`config.mk`:
```
export PLATFORM = ihp-sg13g2
export DESIGN_NAME = apb_debug_fanout_bridge
export DESIGN_NICKNAME = d
export VERILOG_FILES = /design/src/rtl/apb_debug_fanout_bridge.sv
export SDC_FILE = /design/constraint.sdc
export NUM_CORES = 1
export LEC_CHECK = 0
export BUFFER_PORTS_ARGS = -buffer_cell sg13g2_buf_2
export CAP_MARGIN = 30
export CORE_MARGIN = 20
export CORE_UTILIZATION = 35
export CTS_BUF_LIST = sg13g2_buf_4 sg13g2_buf_8
export DETAILED_ROUTE_END_ITERATION = 10
export GPL_TIMING_DRIVEN = 0
export PLACE_DENSITY = 0.76
export SYNTH_ARGS = -nofsm -noshare
export SYNTH_HDL_FRONTEND = slang
export SYNTH_SLANG_ARGS = --single-unit
```
`constraint.sdc`:
```
create_clock -name clk -period 2.5 [get_ports clk]
set_input_delay 0.25 -clock clk [delete_from_list [all_inputs] [get_ports clk]]
set_output_delay 0.25 -clock clk [all_outputs]
set_load 0.03 [all_outputs]
```
`src/rtl/apb_debug_fanout_bridge.sv`:
```
// Registered APB4 bridge: one upstream completer port fanned out to NUM_SLV downstream
// requester ports, with address decode, PPROT secure override, PSTRB normalisation and timeout.
module apb_debug_fanout_bridge #(
    parameter int                          ADDR_W       = 32,
    parameter int                          DATA_W       = 32,
    parameter int                          NUM_SLV      = 4,
    parameter logic [NUM_SLV*ADDR_W-1:0]   SLV_BASE     = {NUM_SLV{32'h0000_0000}},
    parameter logic [NUM_SLV*ADDR_W-1:0]   SLV_MASK     = {NUM_SLV{32'hFFFF_F000}},
    parameter bit                          FORCE_SECURE = 1'b1,
    parameter bit                          HAS_STRB     = 1'b1,
    parameter int                          TIMEOUT_CYC  = 256
) (
    input  logic                      clk,
    input  logic                      reset,
    input  logic [ADDR_W-1:0]         s_paddr,
    input  logic                      s_psel,
    input  logic                      s_penable,
    input  logic                      s_pwrite,
    input  logic [DATA_W-1:0]         s_pwdata,
    input  logic [2:0]                s_pprot,
    input  logic [DATA_W/8-1:0]       s_pstrb,
    output logic                      s_pready,
    output logic [DATA_W-1:0]         s_prdata,
    output logic                      s_pslverr,
    output logic [ADDR_W-1:0]         m_paddr,
    output logic [NUM_SLV-1:0]        m_psel,
    output logic                      m_penable,
    output logic                      m_pwrite,
    output logic [DATA_W-1:0]         m_pwdata,
    output logic [2:0]                m_pprot,
    output logic [DATA_W/8-1:0]       m_pstrb,
    input  logic [NUM_SLV-1:0]        m_pready,
    input  logic [NUM_SLV*DATA_W-1:0] m_prdata,
    input  logic [NUM_SLV-1:0]        m_pslverr,
    output logic [7:0]                err_cnt
);

    localparam int STRB_W = DATA_W / 8;
    localparam int SLOT_W = (NUM_SLV > 1) ? $clog2(NUM_SLV) : 1;
    localparam int CNT_W  = $clog2(TIMEOUT_CYC);
    localparam logic [CNT_W-1:0]   CNT_LAST = CNT_W'(TIMEOUT_CYC - 1);
    localparam logic [NUM_SLV-1:0] ONE_SLV  = NUM_SLV'(1);

    typedef enum logic [1:0] {
        ST_IDLE   = 2'd0,
        ST_SETUP  = 2'd1,
        ST_ACCESS = 2'd2,
        ST_RESP   = 2'd3
    } state_t;

    state_t              state_q;
    logic [SLOT_W-1:0]   slot_q;
    logic [CNT_W-1:0]    cnt_q;
    logic                s_pready_q;
    logic                s_pslverr_q;
    logic [DATA_W-1:0]   s_prdata_q;
    logic [ADDR_W-1:0]   m_paddr_q;
    logic [NUM_SLV-1:0]  m_psel_q;
    logic                m_penable_q;
    logic                m_pwrite_q;
    logic [DATA_W-1:0]   m_pwdata_q;
    logic [2:0]          m_pprot_q;
    logic [STRB_W-1:0]   m_pstrb_q;
    logic [7:0]          err_cnt_q;

    logic                hit_d;
    logic [SLOT_W-1:0]   slot_d;
    logic                sel_ready_s;
    logic                sel_err_s;
    logic [DATA_W-1:0]   sel_rdata_s;

    // Address decode; scanning downwards lets the lowest matching window win.
    always_comb begin
        hit_d  = 1'b0;
        slot_d = '0;
        for (int i = NUM_SLV - 1; i >= 0; i--) begin
            hit_d  = hit_d | ((s_paddr & SLV_MASK[i*ADDR_W +: ADDR_W]) ==
                              (SLV_BASE[i*ADDR_W +: ADDR_W] & SLV_MASK[i*ADDR_W +: ADDR_W]));
            slot_d = ((s_paddr & SLV_MASK[i*ADDR_W +: ADDR_W]) ==
                      (SLV_BASE[i*ADDR_W +: ADDR_W] & SLV_MASK[i*ADDR_W +: ADDR_W]))
                     ? SLOT_W'(i) : slot_d;
        end
    end

    // Response signals of the currently selected downstream slot.
    always_comb begin
        sel_ready_s = m_pready[slot_q];
        sel_err_s   = m_pslverr[slot_q];
        sel_rdata_s = m_prdata[slot_q*DATA_W +: DATA_W];
    end

    // Transfer FSM with all outputs registered.
    always_ff @(posedge clk or posedge reset) begin
        if (reset) begin
            state_q     <= ST_IDLE;
            slot_q      <= '0;
            cnt_q       <= '0;
            s_pready_q  <= 1'b0;
            s_pslverr_q <= 1'b0;
            s_prdata_q  <= '0;
            m_paddr_q   <= '0;
            m_psel_q    <= '0;
            m_penable_q <= 1'b0;
            m_pwrite_q  <= 1'b0;
            m_pwdata_q  <= '0;
            m_pprot_q   <= 3'b000;
            m_pstrb_q   <= '0;
            err_cnt_q   <= 8'd0;
        end else begin
            case (state_q)
                ST_IDLE: begin
                    if (s_psel && !s_penable) begin
                        m_paddr_q  <= s_paddr;
                        m_pwrite_q <= s_pwrite;
                        m_pwdata_q <= s_pwdata;
                        m_pprot_q  <= {s_pprot[2], (FORCE_SECURE ? 1'b0 : s_pprot[1]), s_pprot[0]};
                        m_pstrb_q  <= !s_pwrite ? '0 : (HAS_STRB ? s_pstrb : '1);
                        slot_q     <= slot_d;
                        cnt_q      <= '0;
                        if (hit_d) begin
                            m_psel_q <= ONE_SLV << slot_d;
                            state_q  <= ST_SETUP;
                        end else begin
                            s_pready_q  <= 1'b1;
                            s_pslverr_q <= 1'b1;
                            s_prdata_q  <= '0;
                            err_cnt_q   <= (err_cnt_q == 8'hFF) ? 8'hFF : err_cnt_q + 8'd1;
                            state_q     <= ST_RESP;
                        end
                    end
                end
                ST_SETUP: begin
                    m_penable_q <= 1'b1;
                    state_q     <= ST_ACCESS;
                end
                ST_ACCESS: begin
                    if (sel_ready_s) begin
                        m_psel_q    <= '0;
                        m_penable_q <= 1'b0;
                        s_pready_q  <= 1'b1;
                        s_pslverr_q <= sel_err_s;
                        s_prdata_q  <= (m_pwrite_q || sel_err_s) ? '0 : sel_rdata_s;
                        cnt_q       <= '0;
                        state_q     <= ST_RESP;
                    end else if (cnt_q == CNT_LAST) begin
                        // Abort: the slave never answered, so drop the select and report an error.
                        m_psel_q    <= '0;
                        m_penable_q <= 1'b0;
                        s_pready_q  <= 1'b1;
                        s_pslverr_q <= 1'b1;
                        s_prdata_q  <= '0;
                        cnt_q       <= '0;
                        err_cnt_q   <= (err_cnt_q == 8'hFF) ? 8'hFF : err_cnt_q + 8'd1;
                        state_q     <= ST_RESP;
                    end else begin
                        cnt_q <= cnt_q + {{(CNT_W-1){1'b0}}, 1'b1};
                    end
                end
                ST_RESP: begin
                    s_pready_q  <= 1'b0;
                    s_pslverr_q <= 1'b0;
                    s_prdata_q  <= '0;
                    state_q     <= ST_IDLE;
                end
                default: begin
                    state_q <= ST_IDLE;
                end
            endcase
        end
    end

    assign s_pready  = s_pready_q;
    assign s_pslverr = s_pslverr_q;
    assign s_prdata  = s_prdata_q;
    assign m_paddr   = m_paddr_q;
    assign m_psel    = m_psel_q;
    assign m_penable = m_penable_q;
    assign m_pwrite  = m_pwrite_q;
    assign m_pwdata  = m_pwdata_q;
    assign m_pprot   = m_pprot_q;
    assign m_pstrb   = m_pstrb_q;
    assign err_cnt   = err_cnt_q;

endmodule

```
`ihp-sg13g2_excerpts/config.mk`:
```
# Some lines of ihp-sg13g2/config.mk
# The design's config.mk overrides what is set with ?=.
export DONT_USE_CELLS += \
sg13g2_lgcp_1 \
sg13g2_sighold \
sg13g2_slgcp_1 \
sg13g2_dfrbp_2
export IO_PLACER_V ?= Metal2
export IO_PLACER_H ?= Metal3
export MIN_ROUTING_LAYER    ?= Metal2
export MAX_ROUTING_LAYER    ?= Metal5
```
`ihp-sg13g2_excerpts/tech.lef`:
```
# Some lines of ihp-sg13g2/lef/sg13g2_tech.lef
LAYER Metal2
  TYPE ROUTING ;
  DIRECTION VERTICAL ;
  PITCH 0.48 ;
  WIDTH 0.20 ;
END Metal2
LAYER Metal3
  TYPE ROUTING ;
  DIRECTION HORIZONTAL ;
  PITCH 0.42 ;
  WIDTH 0.20 ;
END Metal3
LAYER Metal4
  TYPE ROUTING ;
  DIRECTION VERTICAL ;
  PITCH 0.48 ;
  WIDTH 0.20 ;
END Metal4
LAYER Metal5
  TYPE ROUTING ;
  DIRECTION HORIZONTAL ;
  PITCH 0.42 ;
  WIDTH 0.20 ;
END Metal5
# Some lines of ihp-sg13g2/lef/sg13g2_stdcell.lef
SITE CoreSite
  CLASS CORE ;
  SIZE 0.48 BY 3.78 ;
END CoreSite
```
`ihp-sg13g2_excerpts/setRC.tcl`:
```
# Some lines of ihp-sg13g2/setRC.tcl
# Resistance in kohm and capacitance in pF, per um of wire. Final timing uses extracted values instead.
set_layer_rc -layer Metal2 -resistance 2.53519E-03 -capacitance 1.69121E-04
set_layer_rc -layer Metal3 -resistance 1.54329E-03 -capacitance 1.82832E-04
set_layer_rc -layer Metal4 -resistance 6.31424E-04 -capacitance 1.66454E-04
set_layer_rc -layer Metal5 -resistance 6.84051E-04 -capacitance 8.57431E-05
set_wire_rc -signal -resistance 2.07259E-03 -capacitance 1.73072E-04
set_wire_rc -clock -resistance 2.48603E-03 -capacitance 1.44812E-04
```
`ihp-sg13g2_excerpts/cells.lib`:
```
/* Excerpt of the cell library that the flow read, with its values unchanged. It holds, for a
   selection of cell families, the type with the most total area after synthesis of run 1. It also
   covers part of the worst setup path after layout of run 1. Some of that path's arcs have their
   delay table, in full. Where several tables fit an arc's edges, the slowest sets its delay; tables
   that set no delay on this path are left out. Further tables are examples, with their first few
   index points only. Everything else is left out. */
/* ihp-sg13g2/lib/sg13g2_stdcell_typ_1p20V_25C.lib */
library (sg13g2_stdcell_typ_1p20V_25C) {
  delay_model : table_lookup;
  capacitive_load_unit (1,pf);
  leakage_power_unit : "1pW";
  time_unit : "1ns";
  voltage_unit : "1V";
  input_threshold_pct_fall : 50;
  input_threshold_pct_rise : 50;
  nom_temperature : 25;
  nom_voltage : 1.2;
  output_threshold_pct_fall : 50;
  output_threshold_pct_rise : 50;
  slew_lower_threshold_pct_fall : 20;
  slew_lower_threshold_pct_rise : 20;
  slew_upper_threshold_pct_fall : 80;
  slew_upper_threshold_pct_rise : 80;
  operating_conditions (sg13g2_stdcell_typ_1p20V_25C) {
    process : 1;
    temperature : 25;
    voltage : 1.2;
  }
  power_lut_template (POWER_7x7ds1) {
    variable_1 : input_transition_time;
    variable_2 : total_output_net_capacitance;
  }
  lu_table_template (TIMING_DELAY_7x7ds1) {
    variable_1 : input_net_transition;
    variable_2 : total_output_net_capacitance;
  }
  power_lut_template (passive_POWER_7x1ds1) {
    variable_1 : input_transition_time;
  }
  cell (sg13g2_a21o_1) {
    area : 12.7008;
    cell_leakage_power : 158.296;
    pin (X) {
      direction : "output";
      function : "((A1*A2)+B1)";
    }
    pin (A1) {
      direction : "input";
      capacitance : 0.00271758;
    }
    pin (A2) {
      direction : "input";
      capacitance : 0.00280734;
    }
    pin (B1) {
      direction : "input";
      capacitance : 0.00263163;
    }
  }
  cell (sg13g2_a22oi_1) {
    area : 10.8486;
    pin (Y) {
      direction : "output";
      function : "!((A1*A2)+(B1*B2))";
      timing () {
        related_pin : "A2";
        timing_sense : negative_unate;
        timing_type : combinational;
        when : "(A1 * B1)";
        cell_rise (TIMING_DELAY_7x7ds1) {
          index_1 ("0.0186, 0.0966, 0.174, 0.3294, 0.6408, 1.263, 2.5074");
          index_2 ("0.001, 0.0234, 0.039, 0.0648, 0.108, 0.18, 0.3");
          values ( \
            "0.0613914, 0.19217, 0.281642, 0.430346, 0.678371, 1.09188, 1.78201", \
            "0.0914372, 0.225951, 0.315976, 0.46448, 0.713476, 1.12657, 1.81727", \
            "0.110246, 0.254308, 0.345001, 0.493732, 0.742196, 1.15669, 1.84546", \
            "0.135567, 0.304329, 0.400462, 0.552075, 0.801306, 1.21529, 1.90483", \
            "0.166234, 0.383976, 0.495571, 0.660718, 0.918833, 1.33579, 2.02576", \
            "0.19977, 0.497113, 0.636707, 0.833165, 1.12242, 1.56313, 2.26241", \
            "0.24372, 0.647254, 0.836079, 1.09066, 1.4424, 1.95054, 2.70573" \
          );
        }
      }
    }
    pin (A1) {
      direction : "input";
      capacitance : 0.00310361;
    }
    pin (A2) {
      direction : "input";
      capacitance : 0.00309569;
    }
    pin (B1) {
      direction : "input";
      capacitance : 0.00303787;
    }
    pin (B2) {
      direction : "input";
      capacitance : 0.00301539;
    }
  }
  cell (sg13g2_and2_1) {
    area : 9.072;
    cell_leakage_power : 137.61;
    pin (X) {
      direction : "output";
      function : "(A*B)";
    }
    pin (A) {
      direction : "input";
      capacitance : 0.00254256;
    }
    pin (B) {
      direction : "input";
      capacitance : 0.00253612;
    }
  }
  cell (sg13g2_buf_4) {
    area : 14.5152;
    pin (X) {
      direction : "output";
      function : "A";
      timing () {
        related_pin : "A";
        timing_sense : positive_unate;
        timing_type : combinational;
        cell_rise (TIMING_DELAY_7x7ds1) {
          index_1 ("0.0186, 0.0966, 0.174, 0.3294, 0.6408, 1.263, 2.5074");
          index_2 ("0.001, 0.0936, 0.156, 0.2592, 0.432, 0.72, 1.2");
          values ( \
            "0.0708627, 0.146472, 0.190494, 0.262318, 0.382614, 0.582578, 0.915767", \
            "0.112562, 0.189354, 0.233147, 0.305124, 0.425221, 0.625319, 0.958699", \
            "0.142069, 0.221334, 0.264958, 0.336668, 0.456993, 0.657009, 0.989728", \
            "0.186016, 0.270647, 0.313167, 0.384914, 0.504516, 0.704125, 1.03711", \
            "0.250398, 0.343617, 0.387176, 0.458528, 0.576566, 0.774763, 1.10751", \
            "0.343592, 0.452729, 0.497676, 0.567669, 0.685707, 0.882699, 1.21466", \
            "0.476174, 0.609273, 0.659483, 0.731131, 0.84833, 1.04444, 1.3752" \
          );
        }
      }
    }
    pin (A) {
      direction : "input";
      capacitance : 0.00370215;
    }
  }
  cell (sg13g2_dfrbpq_1) {
    area : 48.9888;
    cell_leakage_power : 510.516;
    pin (Q) {
      direction : "output";
      function : "IQ";
    }
    pin (CLK) {
      direction : "input";
      capacitance : 0.00276968;
      internal_power () {
        rise_power (passive_POWER_7x1ds1) {
          index_1 ("0.0186, 0.0966, 0.174");
          values ( \
            "0.0110468, 0.0106605, 0.0106869" \
          );
        }
      }
    }
    pin (D) {
      direction : "input";
      capacitance : 0.00141962;
    }
    pin (RESET_B) {
      direction : "input";
      capacitance : 0.00508666;
    }
    ff (IQ,IQN) {
      clear : "RESET_B'";
      clocked_on : "CLK";
      next_state : "D";
    }
  }
  cell (sg13g2_mux2_1) {
    area : 18.144;
    cell_leakage_power : 246.339;
    pin (X) {
      direction : "output";
      function : "(!S*A0)+(S*A1)";
      internal_power () {
        related_pin : "S";
        rise_power (POWER_7x7ds1) {
          index_1 ("0.0186, 0.0966, 0.174");
          index_2 ("0.001, 0.0234, 0.039");
          values ( \
            "0.00907677, 0.00945737, 0.00948487", \
            "0.00898543, 0.00934673, 0.00940513", \
            "0.00895423, 0.00924473, 0.00930633" \
          );
        }
      }
    }
    pin (A0) {
      direction : "input";
      capacitance : 0.00278055;
    }
    pin (A1) {
      direction : "input";
      capacitance : 0.00288461;
    }
    pin (S) {
      direction : "input";
      capacitance : 0.00505031;
    }
  }
}
```
* Use of the excerpt's cells after synthesis of run 1
** Instances and area
- dfrbpq_1 :: count 125, area of all instances 6123.6 um2
- mux2_1 :: count 74, area of all instances 1342.7 um2
- a21o_1 :: count 33, area of all instances 419.1 um2
- and2_1 :: count 34, area of all instances 308.4 um2
- a22oi_1 :: count 3, area of all instances 32.5 um2
- buf_4 :: count 1, area of all instances 14.5 um2
- other types (23) :: count 134, area of all instances 1221.1 um2
- all cells :: count 404, area of all instances 9462.0 um2

* Slew, load and delay along the final worst setup path of run 1
Loads are pin plus wire capacitance. Wire resistance can move a delay away from a plain table lookup.
** Launch
- Kind :: register to register
- Launch clock arrival :: 0.2941 ns
** Arc by arc
- dfrbpq_1 :: pins CLK->Q, edges rise->fall, input wire delay 0.0000 ns, input slew 0.0236 ns, fanout 1, load capacitance 0.0100 pF, arc delay 0.1787 ns
- buf_8 :: pins A->X, edges fall->fall, input wire delay 0.0001 ns, input slew 0.0394 ns, fanout 2, load capacitance 0.0071 pF, arc delay 0.0751 ns
- buf_1 :: pins A->X, edges fall->fall, input wire delay 0.0001 ns, input slew 0.0191 ns, fanout 8, load capacitance 0.0354 pF, arc delay 0.1346 ns
- nor4_2 :: pins C->Y, edges fall->rise, input wire delay 0.0005 ns, input slew 0.1146 ns, fanout 1, load capacitance 0.0111 pF, arc delay 0.1804 ns
- nand4_1 :: pins B->Y, edges rise->fall, input wire delay 0.0002 ns, input slew 0.1560 ns, fanout 4, load capacitance 0.0237 pF, arc delay 0.3062 ns
- or2_1 :: pins A->X, edges fall->fall, input wire delay 0.0008 ns, input slew 0.2862 ns, fanout 2, load capacitance 0.0102 pF, arc delay 0.1926 ns
- a22oi_1 :: pins A2->Y, edges fall->rise, input wire delay 0.0001 ns, input slew 0.0524 ns, fanout 1, load capacitance 0.0094 pF, arc delay 0.1242 ns
- buf_4 :: pins A->X, edges rise->rise, input wire delay 0.0002 ns, input slew 0.1336 ns, fanout 6, load capacitance 0.0482 pF, arc delay 0.1659 ns
- buf_8 :: pins A->X, edges rise->rise, input wire delay 0.0004 ns, input slew 0.0658 ns, fanout 3, load capacitance 0.0199 pF, arc delay 0.0862 ns
- buf_1 :: pins A->X, edges rise->rise, input wire delay 0.0001 ns, input slew 0.0252 ns, fanout 8, load capacitance 0.0406 pF, arc delay 0.1658 ns
- a21o_1 :: pins A2->X, edges rise->rise, input wire delay 0.0007 ns, input slew 0.1705 ns, fanout 1, load capacitance 0.0043 pF, arc delay 0.1518 ns
** At the end point
- Data arrival time :: 2.0586 ns
- Data required time :: 2.6747 ns
- Setup slack :: 0.6161 ns

==> flow_summary.json, run 1 <==
{
  "multi_input_area_sq_mm": 0.003010,
  "crit_start": "state_q[0]$_DFFE_PP0P_",
  "area_growth_pct": 37.08,
  "hpwlAfterDp_mm": 18.89,
  "drt-total-wl_mm": 23.37,
  "cts_root_buf": "buf_8",
  "syn_inst": 404,
  "yosys.cell_types.count": 29,
  "fillCellCount": 1448,
  "yosys_warnings": 1,
  "syn_area_per_cell_sq_um": 23.42,
  "worstReg2RegStart": "state_q[0]$_DFFE_PP0P_",
  "cellLeakagePower_nw": 917.2,
  "setup_violations": 0,
  "synth-main-ff-cell": "dfrbpq_1",
  "die_w_microns": 204.4,
  "cts_hold_buf": 0,
  "slew_headroom_pct": 85.00,
  "antenna_found_initial": 0,
  "rsz0062_at_grt": "false",
  "drive_gt1_share_pct": 39.20,
  "period_needed_ns": 1.884,
  "coreArea_sq_mm": 0.02606,
  "drt-pass1-iter-count": 4,
  "fin_tns_setup_ns": 0,
  "arrival_ns": 2.06,
  "end_kind": "flop",
  "cts_made_buffers": 49,
  "finalPower_mw": 8.413,
  "crit_end": "s_prdata[4]$_DFFE_PP0P_",
  "num_antenna_cells": 0,
  "r2r_end": "s_prdata[4]$_DFFE_PP0P_",
  "powerDensity_mw_per_mm2": 648.6,
  "hold_depth": 3,
  "io_pins": 331,
  "io_buffer_count": 223,
  "grt_usage_pct": 7.460,
  "fmax_mhz": 530.8,
  "cts_resized": 0,
  "antenna_left": 0,
  "die_area_sq_mm": 0.04179,
  "ys_ff_latch": 125,
  "critPathKind": "flop to flop",
  "drv_fanout": 1,
  "ir_worst_vdd_uv": 6829,
  "final_common_cell": "buf_2",
  "drv_cap": 0,
  "grt_pass1_vias": 4540,
  "report.final.slew_viol_count": 0,
  "path_clk_slew_ns": 0.02,
  "routed_via_density": 5.566,
  "min_path_type": "input pin to flop",
  "routabilityCongestion": 0.5820,
  "netlist_area_sq_mm": 0.009462,
  "yosysSeqAreaShare_pct": 64.72,
  "cp-start-kind": "flop",
  "grt_pass1_wl_mm": 34.43,
  "cts_tree": "done",
  "ctsHtreeMaxLevel": 5,
  "grt-ovfl-total": 0,
  "clk_latency_ns": 0.30,
  "cts_sinks": 125,
  "register_area_sq_mm": 0.006124,
  "vias": 4019,
  "skew_ns": 0.004910,
  "violations": "fanout limit",
  "taps": 0,
  "mostFrequentLayoutCells": "buf_2 (224), dfrbpq_1 (125), mux2_1 (74)",
  "drc": 0,
  "die_h_microns": 204.4,
  "num_rows": 42,
  "required_ns": 2.67,
  "hold_viol_final": 0,
  "routedWlPerCell_microns": 32.37,
  "start_util_pct": 36.31,
  "worst-r2r-setup-slack_ns": 0.62,
  "ff2ff_path_depth": 10,
  "final.period_utilization_pct": 75.36,
  "nets": 933,
  "clock_path_buffers": 3,
  "crit_path_max_fanout": 8,
  "worst_slew_pin_slew_ns": 0.3762,
  "status": "finished, violations left",
  "grt_max_degree": 17,
  "drtIter0Drc": 115,
  "postCtsSetupRepairBufs": 0
}
## metrics by stage
| step | util, % | area, sq um | hold slack [ns] | setup slack, ns | std cells |
|---|---|---|---|---|---|
| finish | 49.77 | 12970 | 0.1225 | 0.6161 | 722 |
| global route | 49.77 | 12970 | 0.09880 | 0.4350 | 722 |
| CTS | 49.77 | 12970 | 0.1085 | 0.5573 | 722 |
| detailed placement | 45.27 | 11800 | 0.2857 | 0.5756 | 670 |
| global placement | 44.16 | 11510 | 0.2887 | 0.4331 | 630 |
| floorplan | - | 9486 | 0.2823 | 0.9465 | 407 |
## worst min-delay path by stage
stage	from	to
floorplan	cnt_q[2]$_DFFE_PP0P_	cnt_q[2]$_DFFE_PP0P_
global placement	m_psel[0]$_DFFE_PP0P_	m_psel[0]$_DFFE_PP0P_
detailed placement	m_psel[0]$_DFFE_PP0P_	m_psel[0]$_DFFE_PP0P_
CTS	s_pstrb[2]	m_pstrb[2]$_DFFE_PP0P_
global route	s_pstrb[2]	m_pstrb[2]$_DFFE_PP0P_
finish	s_pstrb[2]	m_pstrb[2]$_DFFE_PP0P_
## cells in the mapped netlist, types with 2 or more instances
master / number / area (sq um)
dfrbpq_1: 125 / 6124
mux2_1: 74 / 1343
and2_1: 34 / 308.4
a21o_1: 33 / 419.1
o21ai_1: 19 / 172.4
nand2_1: 17 / 123.4
buf_1: 16 / 116.1
inv_1: 16 / 87.09
nand3_1: 11 / 99.79
a21oi_1: 10 / 90.72
nor2_1: 7 / 50.80
nand4_1: 6 / 65.32
nand2b_1: 5 / 45.36
buf_8: 4 / 94.35
nor4_1: 4 / 43.55
xor2_1: 4 / 58.06
a22oi_1: 3 / 32.55
nor3_1: 3 / 27.22
nand3b_1: 2 / 25.40
nor2b_1: 2 / 18.14
## per-layer routing
metal | GRT usage, % | up-vias | wire length [microns]
Metal1 | - | 2141 | -
Metal5 | 0 | - | 0
Metal3 | 12.26 | 29 | 10560
Metal2 | 18.22 | 1849 | 12530
Metal4 | 0 | 0 | 285
## report_power, final
part	internal [mW]	switching, mW
Sequential	3.76	0.263
Combinational	0.961	1.34
Clock	1.43	0.657
## registers in the layout (all words and copies together), names as in the netlist
register	count
m_paddr	32
m_pwdata	32
s_prdata	32
cnt_q	8
err_cnt	8
m_pstrb	4
m_pprot	2
state_q	2
m_penable	1
m_psel	1
m_pwrite	1
s_pready	1
s_pslverr	1
## final cells by class
cell class	count	share of cell area (%)
Clock buffer	49	8.910
Multi-Input combinational cell	240	23.21
Sequential cell	125	47.21
Clock inverter	3	0.1259
Buffer	22	1.804
Tie cell	4	0.2238
Timing Repair Buffer	263	17.83
Inverter	16	0.6854
## worst max-delay path, cell delays in order (launching register included)
cell,delay (ns)
dfrbpq_1,0.18
buf_8,0.08
buf_1,0.13
nor4_2,0.18
nand4_1,0.31
or2_1,0.19
a22oi_1,0.12
buf_4,0.17
buf_8,0.09
buf_1,0.17
a21o_1,0.15
## logic make-up after synthesis
family          after synthesis  synth area share (%)
flops                       125                 64.72
compound gates               65                 7.554
mux                          74                 14.19
xor+xnor                      4                0.6136
simple gates                 97                 9.454
other cells                   1               0.07670
buf+inv                      38                 3.394
No activity file was read; power rests on OpenSTA's default activity.
==> run 2: changes to the inputs <==
--- a/config.mk
+++ b/config.mk
@@ -12,7 +12,7 @@
 export CTS_BUF_LIST = sg13g2_buf_4 sg13g2_buf_8
 export DETAILED_ROUTE_END_ITERATION = 10
 export GPL_TIMING_DRIVEN = 0
-export PLACE_DENSITY = 0.76
+export PLACE_DENSITY = 0.73
 export SYNTH_ARGS = -nofsm -noshare
 export SYNTH_HDL_FRONTEND = slang
 export SYNTH_SLANG_ARGS = --single-unit
==> constraint.sdc (replaced) <==
create_clock -name clk -period 1.9 [get_ports clk]
set_input_delay 0.19 -clock clk [delete_from_list [all_inputs] [get_ports clk]]
set_output_delay 0.19 -clock clk [all_outputs]
set_load 0.03 [all_outputs]
==> flow_summary.json, run 2 (synthesized netlist as in run 1, its figures left out) <==
{
  "critPathKind": "flop to flop",
  "vias": 4210,
  "mostFrequentLayoutCells": "buf_2 (228), dfrbpq_1 (125), mux2_1 (74)",
  "worst-r2r-setup-slack_ns": 0.18,
  "end_kind": "flop",
  "cts_made_buffers": 49,
  "hold_viol_final": 0,
  "postPlaceCellArea_sq_mm": 0.01179,
  "ir_worst_vdd_uv": 8743,
  "num_antenna_cells": 0,
  "path_clk_slew_ns": 0.02,
  "path_common_cell": "buf_1",
  "dp_slack_ns": -0.07963,
  "drt-total-wl_mm": 24.22,
  "nets": 936,
  "grt_usage_pct": 7.694,
  "cts_root_buf": "buf_8",
  "drt-pass1-iter-count": 4,
  "area_growth_pct": 37.39,
  "die_area_sq_mm": 0.04179,
  "sequentialPowerShare_pct": 47.8,
  "cp_slowest_cell": "buf_1",
  "io_buffer_count": 223,
  "crit_path_max_fanout": 8,
  "min_path_type": "input pin to flop",
  "multi_input_area_sq_mm": 0.003010,
  "holdWs_ns": 0.07323,
  "die_h_microns": 204.4,
  "period_needed_ns": 1.716,
  "antenna_left": 0,
  "arrival_ns": 1.89,
  "status": "finished, violations left",
  "grt_max_degree": 17,
  "coreArea_sq_mm": 0.02606,
  "num_rows": 42,
  "clk_latency_ns": 0.30,
  "grt_pass1_wl_mm": 35.65,
  "timing.critical_path.buf_inv": 6,
  "setup_ws_ns": 0.1841,
  "cp-start-kind": "flop",
  "io_pins": 331,
  "hpwlAfterDp_mm": 19.64,
  "drtIter0Drc": 152,
  "register_area_sq_mm": 0.006124,
  "routedWlPerCell_microns": 33.41,
  "grt-ovfl-total": 0,
  "start_util_pct": 36.31,
  "die_w_microns": 204.4,
  "violations": "fanout limit",
  "powerDensity_mw_per_mm2": 854.9,
  "fin_util_pct": 49.88,
  "drv_fanout": 1,
  "netSwitchingPower_mw": 3.004,
  "antenna_found_initial": 0,
  "worst_slew_pin_slew_ns": 0.3700,
  "grt_pass1_vias": 4581,
  "final.period_utilization_pct": 90.31,
  "wl_metal4_microns": 506,
  "cts_tree": "done",
  "final_area_sq_mm": 0.01300,
  "fillCellCount": 1447,
  "rsz0062_at_grt": "false",
  "routed_via_density": 5.807,
  "cp_cell_sequence": "buf_8, buf_1, nor3_1, buf_1, buf_1, buf_1, buf_1, mux2_1",
  "taps": 0,
  "fin_tns_setup_ns": 0,
  "ctsHtreeMaxLevel": 5,
  "p_clk_share_pct": 24.8,
  "path_delay_family": "buffers and inverters",
  "power.share.switching_pct": 27.03,
  "required_ns": 2.08,
  "cellLeakagePower_nw": 916.6,
  "drv_cap": 0,
  "skew_ns": 0.01026,
  "fmax_mhz": 582.8,
  "pwr-share-comb_pct": 27.5,
  "clock_path_buffers": 3,
  "report.final.slew_viol_count": 0,
  "final_common_cell": "buf_2",
  "setup_violations": 0,
  "metal2Wirelength_mm": 13.75,
  "drc": 0,
  "drive_gt1_share_pct": 39.59,
  "wl_metal3_mm": 9.948,
  "routabilityCongestion": 0.5840,
  "cts_hold_buf": 0,
  "cts_sinks": 125,
  "p_int_mw": 8.109,
  "max_stage_delay_ns": 0.26,
  "slew_headroom_pct": 85.25
}
run 2: cell count changes in the layout (fill, tap and decap cells not counted), sizes merged:
cell / delta
buf: +3
run 2: area by class of cell:
class	count	share of cell area (%)
clock inverter	3	0.1256
buffer	22	1.800
timing repair buffer	266	18.02
clock buffer	49	8.890
inverter	16	0.6839
tie	4	0.2233
multi-input combinational	240	23.15
sequential	125	47.10
run 2: worst paths after layout:
| kind | start | end | cells after the start |
|---|---|---|---|
| worst max-delay path | state_q[0]$_DFFE_PP0P_ | m_paddr[14]$_DFFE_PP0P_ | 8 |
| worst min-delay path | s_pstrb[2] | m_pstrb[2]$_DFFE_PP0P_ | 3 |
| worst max register to register | state_q[0]$_DFFE_PP0P_ | m_paddr[14]$_DFFE_PP0P_ | 8 |
| worst min register to register | m_pstrb[2]$_DFFE_PP0P_ | m_pstrb[2]$_DFFE_PP0P_ | 2 |
| max in group asynchronous | reset | m_pwdata[10]$_DFFE_PP0P_ | 6 |
| min in group asynchronous | reset | s_prdata[21]$_DFFE_PP0P_ | 4 |
run 2: per-layer routing:
layer   vias to the layer above  share of wire [%]  global-route usage [%]
Metal1                     2150                  -                       -
Metal2                     1989                 57                   20.02
Metal3                       69                 41                   11.50
Metal4                        2                2.1                  0.2535
Metal5                        -              0.054                       0
run 2: through the flow:
stage / power, mW / cells
detailed placement: 8.386 / 669
CTS: 11.17 / 723
global placement: 8.257 / 630
global route: 11.57 / 725
floorplan: 7.137 / 407
finish: 11.11 / 725
run 2: power by group through the flow:
stage	registers [mW]	logic, mW	clock network [mW]
3_3_place_gp	5.30	2.95	0
6_report	5.31	3.05	2.75
2_1_floorplan	6.14	0.993	0
4_1_cts	5.31	3.07	2.79
5_1_grt	5.39	3.25	2.92
3_5_place_dp	5.33	3.06	0
run 2: timing repair:
item,CTS,global route
pin swaps,1,1
setup buffers,2,2
gates resized for setup,0,3
endpoints found under the setup margin,24,24
run 2: worst min-delay path, delay by kind of cell:
kind / cells / cell delay [ns]
simple gates: 1 / 0.04
buf+inv: 1 / 0.06
compound gates: 1 / 0.04
